--- config.mk ---
export PLATFORM = asap7
export DESIGN_NAME = ram_loader
export DESIGN_NICKNAME = d
export VERILOG_FILES = /design/src/rtl/ram_loader.sv
export SDC_FILE = /design/constraint.sdc
export NUM_CORES = 1
export LEC_CHECK = 0
export ABC_AREA = 0
export BUFFER_PORTS_ARGS = -buffer_cell BUFx2_ASAP7_75t_R
export CORE_ASPECT_RATIO = 0.5
export CORE_UTILIZATION = 50
export CORNER = WC
export DETAILED_ROUTE_END_ITERATION = 16
export PLACE_DENSITY = 0.79
export SLEW_MARGIN = 30
export SYNTH_ARGS = -nofsm -noshare
export SYNTH_HDL_FRONTEND = slang
export SYNTH_SLANG_ARGS = --single-unit
export TNS_END_PERCENT = 5
--- constraint.sdc ---
# times in ps, capacitances in fF
create_clock -name clk -period 840 [get_ports clk]
set_clock_uncertainty 10 [all_clocks]
set_input_delay 126 -clock clk [delete_from_list [all_inputs] [get_ports clk]]
set_output_delay 126 -clock clk [all_outputs]
set_load 3 [all_outputs]
--- src/rtl/ram_loader.sv ---
// -----------------------------------------------------------------------------
// ram_loader
//
// Byte-stream boot loader placed in front of the system RAM write port.
// A framed byte stream from the serial receiver is parsed, bytes are paired
// into 16-bit little-endian words and written to consecutive RAM addresses.
// While no frame is in progress the CPU's RAM request passes straight through.
//
// Frame: SYNC, ADDR_LO, ADDR_HI, CNT_LO, CNT_HI, CNT x (DATA_LO, DATA_HI), CSUM
// The 8-bit sum of every byte after SYNC, CSUM included, must be zero.
//
// Ports
//   clk          system clock
//   reset        synchronous, active-high reset
//   rx_data      received byte
//   rx_valid     rx_data valid
//   rx_ready     loader can take a byte (low only in the RAM write cycle)
//   cpu_din      CPU write data
//   cpu_address  CPU word address
//   cpu_rnw      CPU read(1) / write(0)
//   cpu_cs_b     CPU RAM select, active low
//   ram_din      RAM write data
//   ram_address  RAM word address
//   ram_rnw      RAM read(1) / write(0)
//   ram_cs_b     RAM select, active low
//   loading      a frame is in progress; the CPU is held off
//   done         one-cycle pulse when a frame ends with a good checksum
//   error        sticky; set on bad checksum or oversize count, cleared by
//                the next accepted SYNC byte
// -----------------------------------------------------------------------------
module ram_loader #(
  parameter int unsigned ADDR_W    = 11,
  parameter logic [7:0]  SYNC_BYTE = 8'h55
) (
  input  logic              clk,
  input  logic              reset,
  input  logic [7:0]        rx_data,
  input  logic              rx_valid,
  output logic              rx_ready,
  input  logic [15:0]       cpu_din,
  input  logic [ADDR_W-1:0] cpu_address,
  input  logic              cpu_rnw,
  input  logic              cpu_cs_b,
  output logic [15:0]       ram_din,
  output logic [ADDR_W-1:0] ram_address,
  output logic              ram_rnw,
  output logic              ram_cs_b,
  output logic              loading,
  output logic              done,
  output logic              error
);

  // A count may be anything from 0 up to the full RAM depth, so the word
  // counter needs one bit more than the address.
  localparam int unsigned CNT_W   = ADDR_W + 1;
  localparam logic [16:0] MAX_CNT = 17'(1 << ADDR_W);

  typedef enum logic [3:0] {
    S_IDLE,
    S_A_LO,
    S_A_HI,
    S_C_LO,
    S_C_HI,
    S_D_LO,
    S_D_HI,
    S_WR,
    S_CSUM
  } state_t;

  state_t            state;
  logic [ADDR_W-1:0] ptr;        // next RAM word address to write
  logic [CNT_W-1:0]  remaining;  // words still to be written in this frame
  logic [7:0]        sum;        // running 8-bit sum of bytes after SYNC
  logic [7:0]        lo_byte;    // low half of address / count / data word
  logic [7:0]        hi_byte;    // high half of the data word

  logic              take;       // byte transfer happens at this edge
  logic [15:0]       pair;       // current byte joined with the held low byte
  logic [16:0]       cnt_ext;    // count widened for the oversize compare
  logic [7:0]        sum_next;   // running sum including the current byte

  assign take     = rx_valid & rx_ready;
  assign pair     = {rx_data, lo_byte};
  assign cnt_ext  = {1'b0, pair};
  assign sum_next = sum + rx_data;

  // ---------------------------------------------------------------------------
  // Frame parser. rx_ready, loading, done and error are all flops updated
  // alongside the state so that they change on the same edge as the state.
  // ---------------------------------------------------------------------------
  // NOTE: every register here is assigned with <= so all of them sample the
  // pre-edge values together; a blocking = would let later statements see
  // the freshly updated value and silently change the logic.
  always_ff @(posedge clk) begin
    done <= 1'b0;
    if (reset) begin
      state     <= S_IDLE;
      ptr       <= '0;
      remaining <= '0;
      sum       <= '0;
      lo_byte   <= '0;
      hi_byte   <= '0;
      rx_ready  <= 1'b1;
      loading   <= 1'b0;
      error     <= 1'b0;
    end else begin
      case (state)
        S_IDLE: begin
          // Anything other than SYNC is dropped on the floor.
          if (take && rx_data == SYNC_BYTE) begin
            sum     <= '0;
            error   <= 1'b0;
            loading <= 1'b1;
            state   <= S_A_LO;
          end
        end

        S_A_LO: begin
          if (take) begin
            lo_byte <= rx_data;
            sum     <= sum_next;
            state   <= S_A_HI;
          end
        end

        S_A_HI: begin
          if (take) begin
            // Address bits above the RAM depth are ignored.
            ptr   <= pair[ADDR_W-1:0];
            sum   <= sum_next;
            state <= S_C_LO;
          end
        end

        S_C_LO: begin
          if (take) begin
            lo_byte <= rx_data;
            sum     <= sum_next;
            state   <= S_C_HI;
          end
        end

        S_C_HI: begin
          if (take) begin
            sum <= sum_next;
            if (cnt_ext > MAX_CNT) begin
              // More words than the RAM holds: abandon the frame at once.
              error   <= 1'b1;
              loading <= 1'b0;
              state   <= S_IDLE;
            end else if (pair == 16'h0000) begin
              state <= S_CSUM;
            end else begin
              remaining <= pair[CNT_W-1:0];
              state     <= S_D_LO;
            end
          end
        end

        S_D_LO: begin
          if (take) begin
            lo_byte <= rx_data;
            sum     <= sum_next;
            state   <= S_D_HI;
          end
        end

        S_D_HI: begin
          if (take) begin
            hi_byte  <= rx_data;
            sum      <= sum_next;
            rx_ready <= 1'b0;
            state    <= S_WR;
          end
        end

        S_WR: begin
          // The RAM captures the word at the edge that ends this cycle.
          ptr       <= ptr + 1'b1;
          remaining <= remaining - 1'b1;
          rx_ready  <= 1'b1;
          state     <= (remaining == CNT_W'(1)) ? S_CSUM : S_D_LO;
        end

        S_CSUM: begin
          if (take) begin
            if (sum_next == 8'h00) begin
              done <= 1'b1;
            end else begin
              error <= 1'b1;
            end
            loading <= 1'b0;
            state   <= S_IDLE;
          end
        end

        default: begin
          rx_ready <= 1'b1;
          loading  <= 1'b0;
          state    <= S_IDLE;
        end
      endcase
    end
  end

  // ---------------------------------------------------------------------------
  // RAM port mux. Reset wins over everything so that a write cycle in flight
  // when reset arrives never reaches the RAM.
  // ---------------------------------------------------------------------------
  // NOTE: each output gets a default before any branch; without it a path
  // that skips an assignment would make the tool infer a latch.
  always_comb begin
    ram_din     = '0;
    ram_address = '0;
    ram_rnw     = 1'b1;
    ram_cs_b    = 1'b1;
    if (!reset) begin
      if (!loading) begin
        ram_din     = cpu_din;
        ram_address = cpu_address;
        ram_rnw     = cpu_rnw;
        ram_cs_b    = cpu_cs_b;
      end else begin
        ram_din     = {hi_byte, lo_byte};
        ram_address = ptr;
        if (state == S_WR) begin
          ram_rnw  = 1'b0;
          ram_cs_b = 1'b0;
        end
      end
    end
  end

endmodule

==> results of run 1 <==
==> metal layers <==
layer  GRT usage  wire, um  share of wire
M2         0.208       513           0.39
M3         0.163       613           0.47
M4        0.0178       125          0.095
M5        0.0301        56          0.043
M6             0         0              0
M7             0         0              0
==> worst max-delay path, delay by kind of cell (launching register included) <==
| family | cells | cell delay (ps) |
|---|---|---|
| flops | 1 | 150 |
| simple gates | 3 | 191 |
| buf+inv | 2 | 140 |
| compound gates | 3 | 134 |
==> kinds of logic after synthesis <==
logic type,after synthesis,synth area share
AOI/OAI and AO/OA,171,0.318
and+or+nand+nor,181,0.259
adders and majority gates,4,0.00922
buffers and inverters,127,0.129
DFF,55,0.247
xor gates and xnor gates,15,0.0371
==> sequential cells by signal, indices dropped and copies added, names as in the netlist <==
register and flops:
remaining 12, ptr 11, hi_byte 8, lo_byte 8, sum 8, state 4, done 1, error 1
loading 1, rx_ready 1
==> layout make-up <==
type                    instances  area share
clock inverters                 2     0.00303
repair buffers                 82      0.0933
multi-input cells             371       0.600
flip-flops and latches         55       0.238
inverters                      40      0.0266
well taps                      58      0.0251
clock buffers                   6      0.0141
==> worst max path at each step <==
stage | from | end | slack [ps] | cells after the start
2_1_floorplan | rx_data[0] | error$_SDFFE_PP0P_ | 196 | 10
3_3_place_gp | rx_data[0] | error$_SDFFE_PP0P_ | 177 | 10
3_5_place_dp | rx_data[0] | error$_SDFFE_PP0P_ | 171 | 10
4_1_cts | state[1]$_SDFFE_PP0P_ | remaining[0]$_SDFFE_PP0P_ | 197 | 8
5_1_grt | state[1]$_SDFFE_PP0P_ | remaining[0]$_SDFFE_PP0P_ | 171 | 8
6_report | state[1]$_SDFFE_PP0P_ | remaining[0]$_SDFFE_PP0P_ | 188 | 8
==> through the flow <==
stage	hold WS (ps)	utilization	cells	instance area, um^2
6_report	75.9	0.537	614	67.4
3_5_place_dp	75.8	0.525	604	66.0
2_1_floorplan	72.8	-	553	64.9
4_1_cts	76.3	0.535	612	67.1
3_3_place_gp	75.6	0.523	602	65.6
5_1_grt	79.3	0.537	614	67.4
==> synth_stat cells, drive strengths merged (5+ instances only) <==
| cell | instances |
|---|---|
| AND4 | 9 |
| AO21 | 33 |
| OA211 | 59 |
| AND5 | 6 |
| AO22 | 5 |
| AND2 | 18 |
| XOR2 | 5 |
| AOI211 | 6 |
| AO32 | 5 |
| OA21 | 17 |
| NOR2 | 18 |
| DFFHQN | 55 |
| AOI221 | 5 |
| OR4 | 11 |
| OAI22 | 7 |
| OR3 | 18 |
| OR2 | 11 |
| XNOR2 | 10 |
| AOI21 | 15 |
| BUF | 87 |
| INV | 40 |
| OAI21 | 7 |
| NAND2 | 69 |
| AND3 | 14 |
==> power by group through the flow <==
stage / clock, mW / combinational, mW / sequential (mW)
floorplan: 0 / 0.141 / 0.0837
global placement: 0 / 0.140 / 0.0911
detailed placement: 0 / 0.142 / 0.0914
CTS: 0.0412 / 0.142 / 0.0886
global route: 0.0430 / 0.149 / 0.0895
finish: 0.0413 / 0.143 / 0.0889
==> layout by cell type (no fill, tap or decap), drive strengths merged, types with 5 or more instances in the layout <==
cell | synthesis | routed
INV | 40 | 42
AOI211 | 6 | 6
AND5 | 6 | 6
NOR2 | 18 | 18
AND3 | 14 | 14
OAI21 | 7 | 7
AND2 | 18 | 18
OA211 | 59 | 59
AND4 | 9 | 9
OAI22 | 7 | 7
DFFHQN | 55 | 55
OR3 | 18 | 18
OA21 | 17 | 17
NAND2 | 69 | 69
XOR2 | 5 | 5
AO21 | 33 | 33
AO32 | 5 | 5
AO22 | 5 | 5
BUF | 87 | 88
OR2 | 11 | 11
OR4 | 11 | 11
AOI221 | 5 | 5
XNOR2 | 10 | 10
AOI21 | 15 | 15
==> summary.md, run 1 <==
| Metric | Value |
|---|---|
| Status | completed |
| Vias in the first global route | 4449 |
| Clock latency on the worst-skew pair | 92 ps |
| GRT Overall Usage | 0.0862 |
| Maxcap violations | 0 |
| Power density over the cells | approximately 4100 mW/mm^2 |
| Post-DP HPWL | between 900 and 1000 um |
| Top_reg_cell synth | DFFHQNx1 |
| Final RePlAce weighted congestion | 0.580 |
| Core footprint | 126 um^2 |
| Die Ht | a little over 10 um |
| Post-DRT Antenna Nets | 0 |
| Reg-to-Reg End | remaining[0]$_SDFFE_PP0P_ |
| CP max stage delay | 150 ps |
| CP Data Required Time | roughly 900 ps |
| Clock sinks | 55 |
| Final hold viol count | 0 |
| WL/cell | 2.13 um |
| Die area | 182 um^2 |
| HP Start | sum[6]$_SDFFE_PP0P_ |
| Final setup violation count | 0 |
| Leak pwr | between 800 and 900 nW |
| Worst hold endpoint | sum[6]$_SDFFE_PP0P_ |
| Fin Setup TNS | 0 ps |
| Maximum vdd drop | between 0.0015 and 0.002 V |
| Synth warn | 1 |
| Grt ovf | 0 |
| CTS tree | built |
| Share of cells above drive strength 1 | 0.408 |
| DRT iter0 DRCs | roughly 200 |
| RSZ-0062 raised after global routing | no |
| Port Buffers | 72 |
| Multi-input logic area | 40.4 um^2 |
| Crit Reg-Reg Startpoint | state[1]$_SDFFE_PP0P_ |
| Number of filler cells placed in the layout | 660 |
| Cts hold-fix bufs | 0 |
| Switching share of power | 0.407 |
| Final Slew Violations | 0 |
| Syn Inst Count | approximately 550 |
| Post-synth ARST share | 0 |
| Drc violations | 0 |
| Critical path, cell by cell | INVx1 > OR3x1 > OR5x1 > NOR3x1 > AOI221x1 > BUFx2 > OA211x2 > AOI211x1 |
| Clk root buf | BUFx4 |
| Crit path max fanout | 20 |
| Worst setup margin | 188 ps |
| Sequential cell area | 16.0 um^2 |
| Power share of the clock group | 0.151 |
| Register area share after synthesis | 0.247 |
| NumNets Final | 596 |
| Synthesized cell area | 64.9 um^2 |
| Net Switching | 111 uW |
| Area grow syn2layout | 3.89% |
| CTS resizes | 0 |
| FMAX | around 1500 MHz |
| Worst-Margin Slew | around 220 ps |
| DR pass1 iterations | 3 |
| # Post-CTS Setup Buffers | 0 |
| Max_slew headroom | 0.317 |
| Post-layout min period | 652 ps |
| Final Cycle Share | 0.777 |
| Pint | ~160 uW |
| Syn avg cell area | around 0.12 um^2 |
| Routed WL | 1310 um |
| Number of synthesized register bits | 55 |
| IO Count | 73 |
| Worst hold stages | 1 |
| CTS H-tree lvls | 2 |
| Area leader, netlist | DFFHQNx1 |
| Crit path DAT | 711 ps |
| WS Path Type | reg2reg |
| CTS clock-pin slew for the worst setup and hold paths | 53 ps |
| Reg power frac | 0.326 |
| Largest net degree at the start of global routing | 42 |
| Vias | 4996 |
| Synth area leaders | DFFHQNx1 (25%), OA211x2 (11%), NAND2x1 (9.2%) |
| Longest Clk Path Bufs | 2 |
| Pre-CTS setup slack | between 150 and 200 ps |
| Startpoint Class | register |
| Row cnt | 29 |
| DR vias/cell | 8.14 |
| Global-route wire length before repair | 2050 um |
| Combinational power share | 0.523 |
| Chip width | 18.1 um |
| CTS Buf Count | 5 |
| Crit end category | register |
| R2R setup slack | 188 ps |
| Synth top area share | 0.247 |
| Pwr Total | about 270 uW |
| Hold WC Path Type | reg2reg |
| N_diodes | 0 |
| Synth unique cells | 43 |
| Net count after synthesis | 594 |
| Initial Util | 0.516 |
| Worst path slowest cell | DFFHQNx1 |
| Worst r2r path cells | 8 |
Note: power is estimated with default switching activity, not from simulation.
==> inputs of run 2 (changes only) <==
--- a/config.mk
+++ b/config.mk
@@ -11,7 +11,7 @@
 export CORE_UTILIZATION = 50
 export CORNER = WC
 export DETAILED_ROUTE_END_ITERATION = 16
-export PLACE_DENSITY = 0.79
+export PLACE_DENSITY = 0.81
 export SLEW_MARGIN = 30
 export SYNTH_ARGS = -nofsm -noshare
 export SYNTH_HDL_FRONTEND = slang
==> constraint.sdc (replaced) <==
# times in ps, capacitances in fF
create_clock -name clk -period 570 [get_ports clk]
set_clock_uncertainty 10 [all_clocks]
set_input_delay 85.5 -clock clk [delete_from_list [all_inputs] [get_ports clk]]
set_output_delay 85.5 -clock clk [all_outputs]
set_load 3 [all_outputs]
==> summary.md, run 2 (same netlist as run 1, synthesis figures left out) <==
| Metric | Value |
|---|---|
| Die area | 182 um^2 |
| Largest regs | remaining x12, ptr x11 |
| Clk root buf | BUFx4 |
| NumNets Final | between 600 and 700 |
| Maxcap violations | 0 |
| Smallest hold slack | just under 40 ps |
| CTS H-tree lvls | 2 |
| Drc violations | 0 |
| Clock sinks | 55 |
| Maximum vdd drop | 0.00187 V |
| Commonest non-fill, non-tap cell in the layout | BUFx2 |
| CTS resizes | 0 |
| Status | completed |
| Final RePlAce weighted congestion | 0.565 |
| Final Cycle Share | 0.978 |
| IO Count | 73 |
| Leak pwr | 892 nW |
| Port Buffers | 72 |
| DR vias/cell | 7.99 |
| CTS clock-pin slew for the worst setup and hold paths | 51 ps |
| Largest net degree at the start of global routing | between 40 and 50 |
| N_diodes | 0 |
| Final setup violation count | 0 |
| CTS Buf Count | 5 |
| Most frequent cell on the critical path | XNOR2x2 |
| Placed Cells | 630 |
| DR pass1 iterations | 3 |
| Final hold viol count | 0 |
| Dpl cell area | 68.4 um^2 |
| Die Ht | 10.1 um |
| Post-Layout Cell Count | 640 |
| Crit path max fanout | 3 |
| Vias in the first global route | 4636 |
| Final Slew Violations | 0 |
| # Post-CTS Setup Buffers | 0 |
| Pwr Total | 400 uW |
| Longest Clk Path Bufs | 2 |
| Initial Util | 0.516 |
| CP Data Required Time | 653 ps |
| Crit path DAT | between 600 and 700 ps |
| Share of cells above drive strength 1 | 0.440 |
| Grt ovf | 0 |
| Global-route wire length before repair | 2170 um |
| Startpoint Class | register |
| Area grow syn2layout | 7.35% |
| GRT Overall Usage | 0.0911 |
| Clock latency on the worst-skew pair | a little over 90 ps |
| WL/cell | 2.14 um |
| Power density over the cells | 5750 mW/mm^2 |
| CTS tree | built |
| Row cnt | 29 |
| Largest register FFs | 12 |
| Max_slew headroom | 0.372 |
| Worst-Margin Slew | 201 ps |
| DRT iter0 DRCs | 186 |
| Routed WL | 1370 um |
| Number of filler cells placed in the layout | between 600 and 700 |
| Post-DP HPWL | 1020 um |
| Post-layout min period | between 500 and 600 ps |
| Vias | 5114 |
| Cts hold-fix bufs | 0 |
| Most flops, register | remaining |
| Critical path, cell by cell | INVx2 > AND2x4 > FAx1 > XNOR2x2 > XNOR2x2 > AND5x2 > INVx1 > OR4x1 > OR5x1 > AO33x2 |
| WS Path Type | reg2reg |
| FMAX | 1790 MHz |
| Chip width | 18.1 um |
| RSZ-0062 raised after global routing | no |
| Post-DRT Antenna Nets | 0 |
| Worst path slowest cell | DFFHQNx1 |
| Most frequent cells in the layout | BUFx2 (98), NAND2x1 (68), OA211x2 (59) |
| Core footprint | 126 um^2 |
| Final instance area | 69.6 um^2 |
| CP max stage delay | ~93 ps |
| Crit end category | register |
| Finished Core Util | 0.554 |
| Hold WC Path Type | in2reg |
run 2: changes by cell type in the layout (fill, tap and decap cells not counted), sizes merged:
cell and change:
BUF +26, INV -1, CKINVDC +1
run 2: where the power goes:
part           total (mW)  internal (mW)  switching, mW
combinational       0.236          0.108          0.127
sequential          0.117          0.108        0.00893
clock              0.0473         0.0156         0.0317
run 2: worst max-delay path: cells and delay by family, from the launching register on:
family / cells / cell delay, ps
AO/OA/AOI/OAI: 1 / 61
XOR/XNOR: 2 / 115
adder cells (fa/ha/maj): 1 / 44
buffers and inverters: 2 / 34
flip-flops: 1 / 93
AND/OR/NAND/NOR: 4 / 205
run 2: metrics by stage:
stage | setup TNS [ps] | setup slack [ps]
finish | 0 | 12.5
global route | 0 | 3.24
CTS | 0 | 5.38
detailed placement | 0 | 0.233
global placement | 0 | 3.39
floorplan | -12.6 | -12.6
run 2: cell type report:
class / count / area (um^2) / area share
Clock buffer: 6 / 0.583 / 0.00838
Sequential cell: 55 / 16.0 / 0.230
Multi-Input combinational cell: 371 / 40.7 / 0.584
Clock inverter: 2 / 0.394 / 0.00565
Timing Repair Buffer: 108 / 8.44 / 0.121
Inverter: 40 / 1.81 / 0.0260
Tap cell: 58 / 1.69 / 0.0243
run 2: final timing paths:
path | slack, ps | startpoint | cells past startpoint | endpoint
worst min register to register | 76 | sum[6]$_SDFFE_PP0P_ | 1 | sum[6]$_SDFFE_PP0P_
worst max-delay path | 13 | sum[0]$_SDFFE_PP0P_ | 10 | error$_SDFFE_PP0P_
worst min-delay path | 40 | reset | 3 | ptr[4]$_SDFFE_PP0P_
worst max register to register | 13 | sum[0]$_SDFFE_PP0P_ | 10 | error$_SDFFE_PP0P_
run 2: layer usage:
layer  up-vias  part of all wire  GRT usage  wire length (um)
M1        1984                 -          -                 -
M2        2755              0.38      0.213               514
M3         305              0.49      0.179               667
M4          70             0.094     0.0186               129
M5           0             0.042     0.0308                57
M6           0                 0          0                 0
M7           -                 0          0                 0
==> inputs of run 3 (changes only) <==
--- a/config.mk
+++ b/config.mk
@@ -11,6 +11,8 @@
 export CORE_UTILIZATION = 50
 export CORNER = WC
 export DETAILED_ROUTE_END_ITERATION = 16
+export GPL_TIMING_DRIVEN = 0
+export HOLD_SLACK_MARGIN = 2.0
 export PLACE_DENSITY = 0.81
 export SLEW_MARGIN = 30
 export SYNTH_ARGS = -nofsm -noshare
==> summary.md, run 3 (same netlist as run 1, synthesis figures left out) <==
| Metric | Value |
|---|---|
| Status | completed |
| Clock sinks | 55 |
| Max_slew headroom | 0.668 |
| Most flops, register | remaining |
| Worst r2r path cells | 10 |
| CP Data Required Time | 655 ps |
| Crit path max fanout | 3 |
| DR pass1 iterations | 4 |
| Largest register FFs | 12 |
| Final Cycle Share | 0.992 |
| Final RePlAce weighted congestion | slightly below 0.6 |
| Final setup violation count | 0 |
| Hold WC Path Type | in2reg |
| IO Count | 73 |
| Worst hold endpoint | rx_ready$_SDFFE_PP1P_ |
| Global-route wire length before repair | 2320 um |
| CTS Buf Count | 5 |
| Longest Clk Path Bufs | 2 |
| Chip width | 18.1 um |
| Share of cells above drive strength 1 | 0.485 |
| Fin Setup TNS | 0 ps |
| Clk root buf | BUFx4 |
| Vias | 5500 |
| Grt ovf | 0 |
| Final Slew Violations | 0 |
| WL/cell | 2.13 um |
| Startpoint Class | register |
| Area grow syn2layout | 13.5% |
| Worst hold stages | 2 |
| Post-layout min period | 565 ps |
| WS Path Type | reg2reg |
| CTS clock-pin slew for the worst setup and hold paths | 52 ps |
| Pwr Total | 428 uW |
| Cts hold-fix bufs | 0 |
| Crit Reg-Reg Startpoint | sum[0]$_SDFFE_PP0P_ |
| Largest net degree at the start of global routing | 19 |
| Vias in the first global route | 4940 |
| Row cnt | 29 |
| Maximum vdd drop | between 0.0015 and 0.002 V |
| Number of filler cells placed in the layout | 674 |
| Clock latency on the worst-skew pair | about 90 ps |
| Reg power frac | 0.281 |
| N_diodes | 0 |
| Port Buffers | slightly below 70 |
| Post-DP HPWL | 1110 um |
| Switching share of power | 0.407 |
| Most frequent cells in the layout | BUFx2 (152), NAND2x1 (68), OA211x2 (59) |
| Power density over the cells | 5820 mW/mm^2 |
| Combinational power share | 0.597 |
| DRT iter0 DRCs | 179 |
| RSZ-0062 raised after global routing | yes |
| CTS tree | built |
| Largest regs | remaining x12, ptr x11 |
| Power share of the clock group | 0.123 |
| Routed WL | between 1000 and 1500 um |
| NumNets Final | 675 |
| Net Switching | about 170 uW |
| DR vias/cell | 7.94 |
| R2R setup slack | 5 ps |
| Crit path DAT | between 600 and 700 ps |
| Core footprint | 126 um^2 |
| Maxcap violations | 0 |
| Commonest non-fill, non-tap cell in the layout | BUFx2 |
| HP Start | reset |
| Drc violations | 0 |
| GRT Overall Usage | 0.0976 |
| Die Ht | slightly above 10 um |
| Leak pwr | 983 nW |
| Die area | 182 um^2 |
| CTS H-tree lvls | 2 |
| Pint | 253 uW |
| Reg-to-Reg End | error$_SDFFE_PP0P_ |
| Crit end category | register |
| Initial Util | 0.516 |
| Post-DRT Antenna Nets | 0 |
| Final hold viol count | 0 |
| FMAX | 1770 MHz |
| Worst-Margin Slew | 106 ps |
[run 3: area by class of cell]
type,instances,area (um^2),share of cell area
Sequential cell,55,16.0,0.218
Multi-Input combinational cell,371,40.8,0.554
Inverter,40,1.79,0.0244
Clock buffer,6,0.714,0.00970
Tap cell,58,1.69,0.0230
Timing Repair Buffer,74,5.39,0.0733
Buffer,87,6.79,0.0923
Clock inverter,2,0.423,0.00574
[run 3: worst max-delay path: stages (launching register included)]
cell and delay [ps]:
DFFHQNx1 98, INVx2 21, AND2x4 33, FAx1 42, XNOR2x2 67, XNOR2x2 48
AND5x2 50, INVx1 14, OR4x1 54, OR5x1 70, AO33x2 61
[run 3: power by group through the flow]
stage | Combinational (mW) | Clock (mW) | Sequential, mW
3_5_place_dp | 0.248 | 0 | 0.126
5_1_grt | 0.266 | 0.0549 | 0.121
3_3_place_gp | 0.246 | 0 | 0.126
2_1_floorplan | 0.209 | 0 | 0.123
6_report | 0.255 | 0.0525 | 0.120
4_1_cts | 0.253 | 0.0521 | 0.120
[run 3: repair_timing]
action                     in CTS  in global routing
hold endpoints to repair        0                  0
pin swaps                       2                  0
gates resized for setup         4                  6
setup buffers                   5                  0
setup endpoints to repair       4                  6
[run 3: worst max-delay path by stage]
stage,startpoint,to
after floorplan,sum[0]$_SDFFE_PP0P_,error$_SDFFE_PP0P_
after global placement,rx_data[0],error$_SDFFE_PP0P_
after detailed placement,rx_data[0],error$_SDFFE_PP0P_
after CTS,state[2]$_SDFFE_PP0P_,ram_cs_b
after global routing,sum[0]$_SDFFE_PP0P_,error$_SDFFE_PP0P_
final,sum[0]$_SDFFE_PP0P_,error$_SDFFE_PP0P_
[run 3: metrics by stage]
stage | cell area (um^2) | hold WS (ps) | setup slack (ps) | utilization | instances
floorplan | 65.1 | 72.8 | -12.6 | - | 553
global placement | 71.8 | 76.0 | -70.6 | 0.572 | 680
global route | 73.6 | 32.8 | -11.5 | 0.586 | 693
detailed placement | 71.8 | 77.5 | -75.6 | 0.572 | 680
finish | 73.6 | 33.4 | 4.57 | 0.586 | 693
CTS | 73.4 | 33.7 | 0.121 | 0.584 | 693
[run 3: layer usage]
layer / wire [um] / part of all wire / up-vias / track usage
M5: 53 / 0.036 / 0 / 0.0275
M1: - / - / 2090 / -
M6: 0 / 0 / 0 / 0
M2: 571 / 0.39 / 2935 / 0.233
M4: 161 / 0.11 / 70 / 0.0221
M7: 0 / 0 / - / 0
M3: 690 / 0.47 / 405 / 0.190
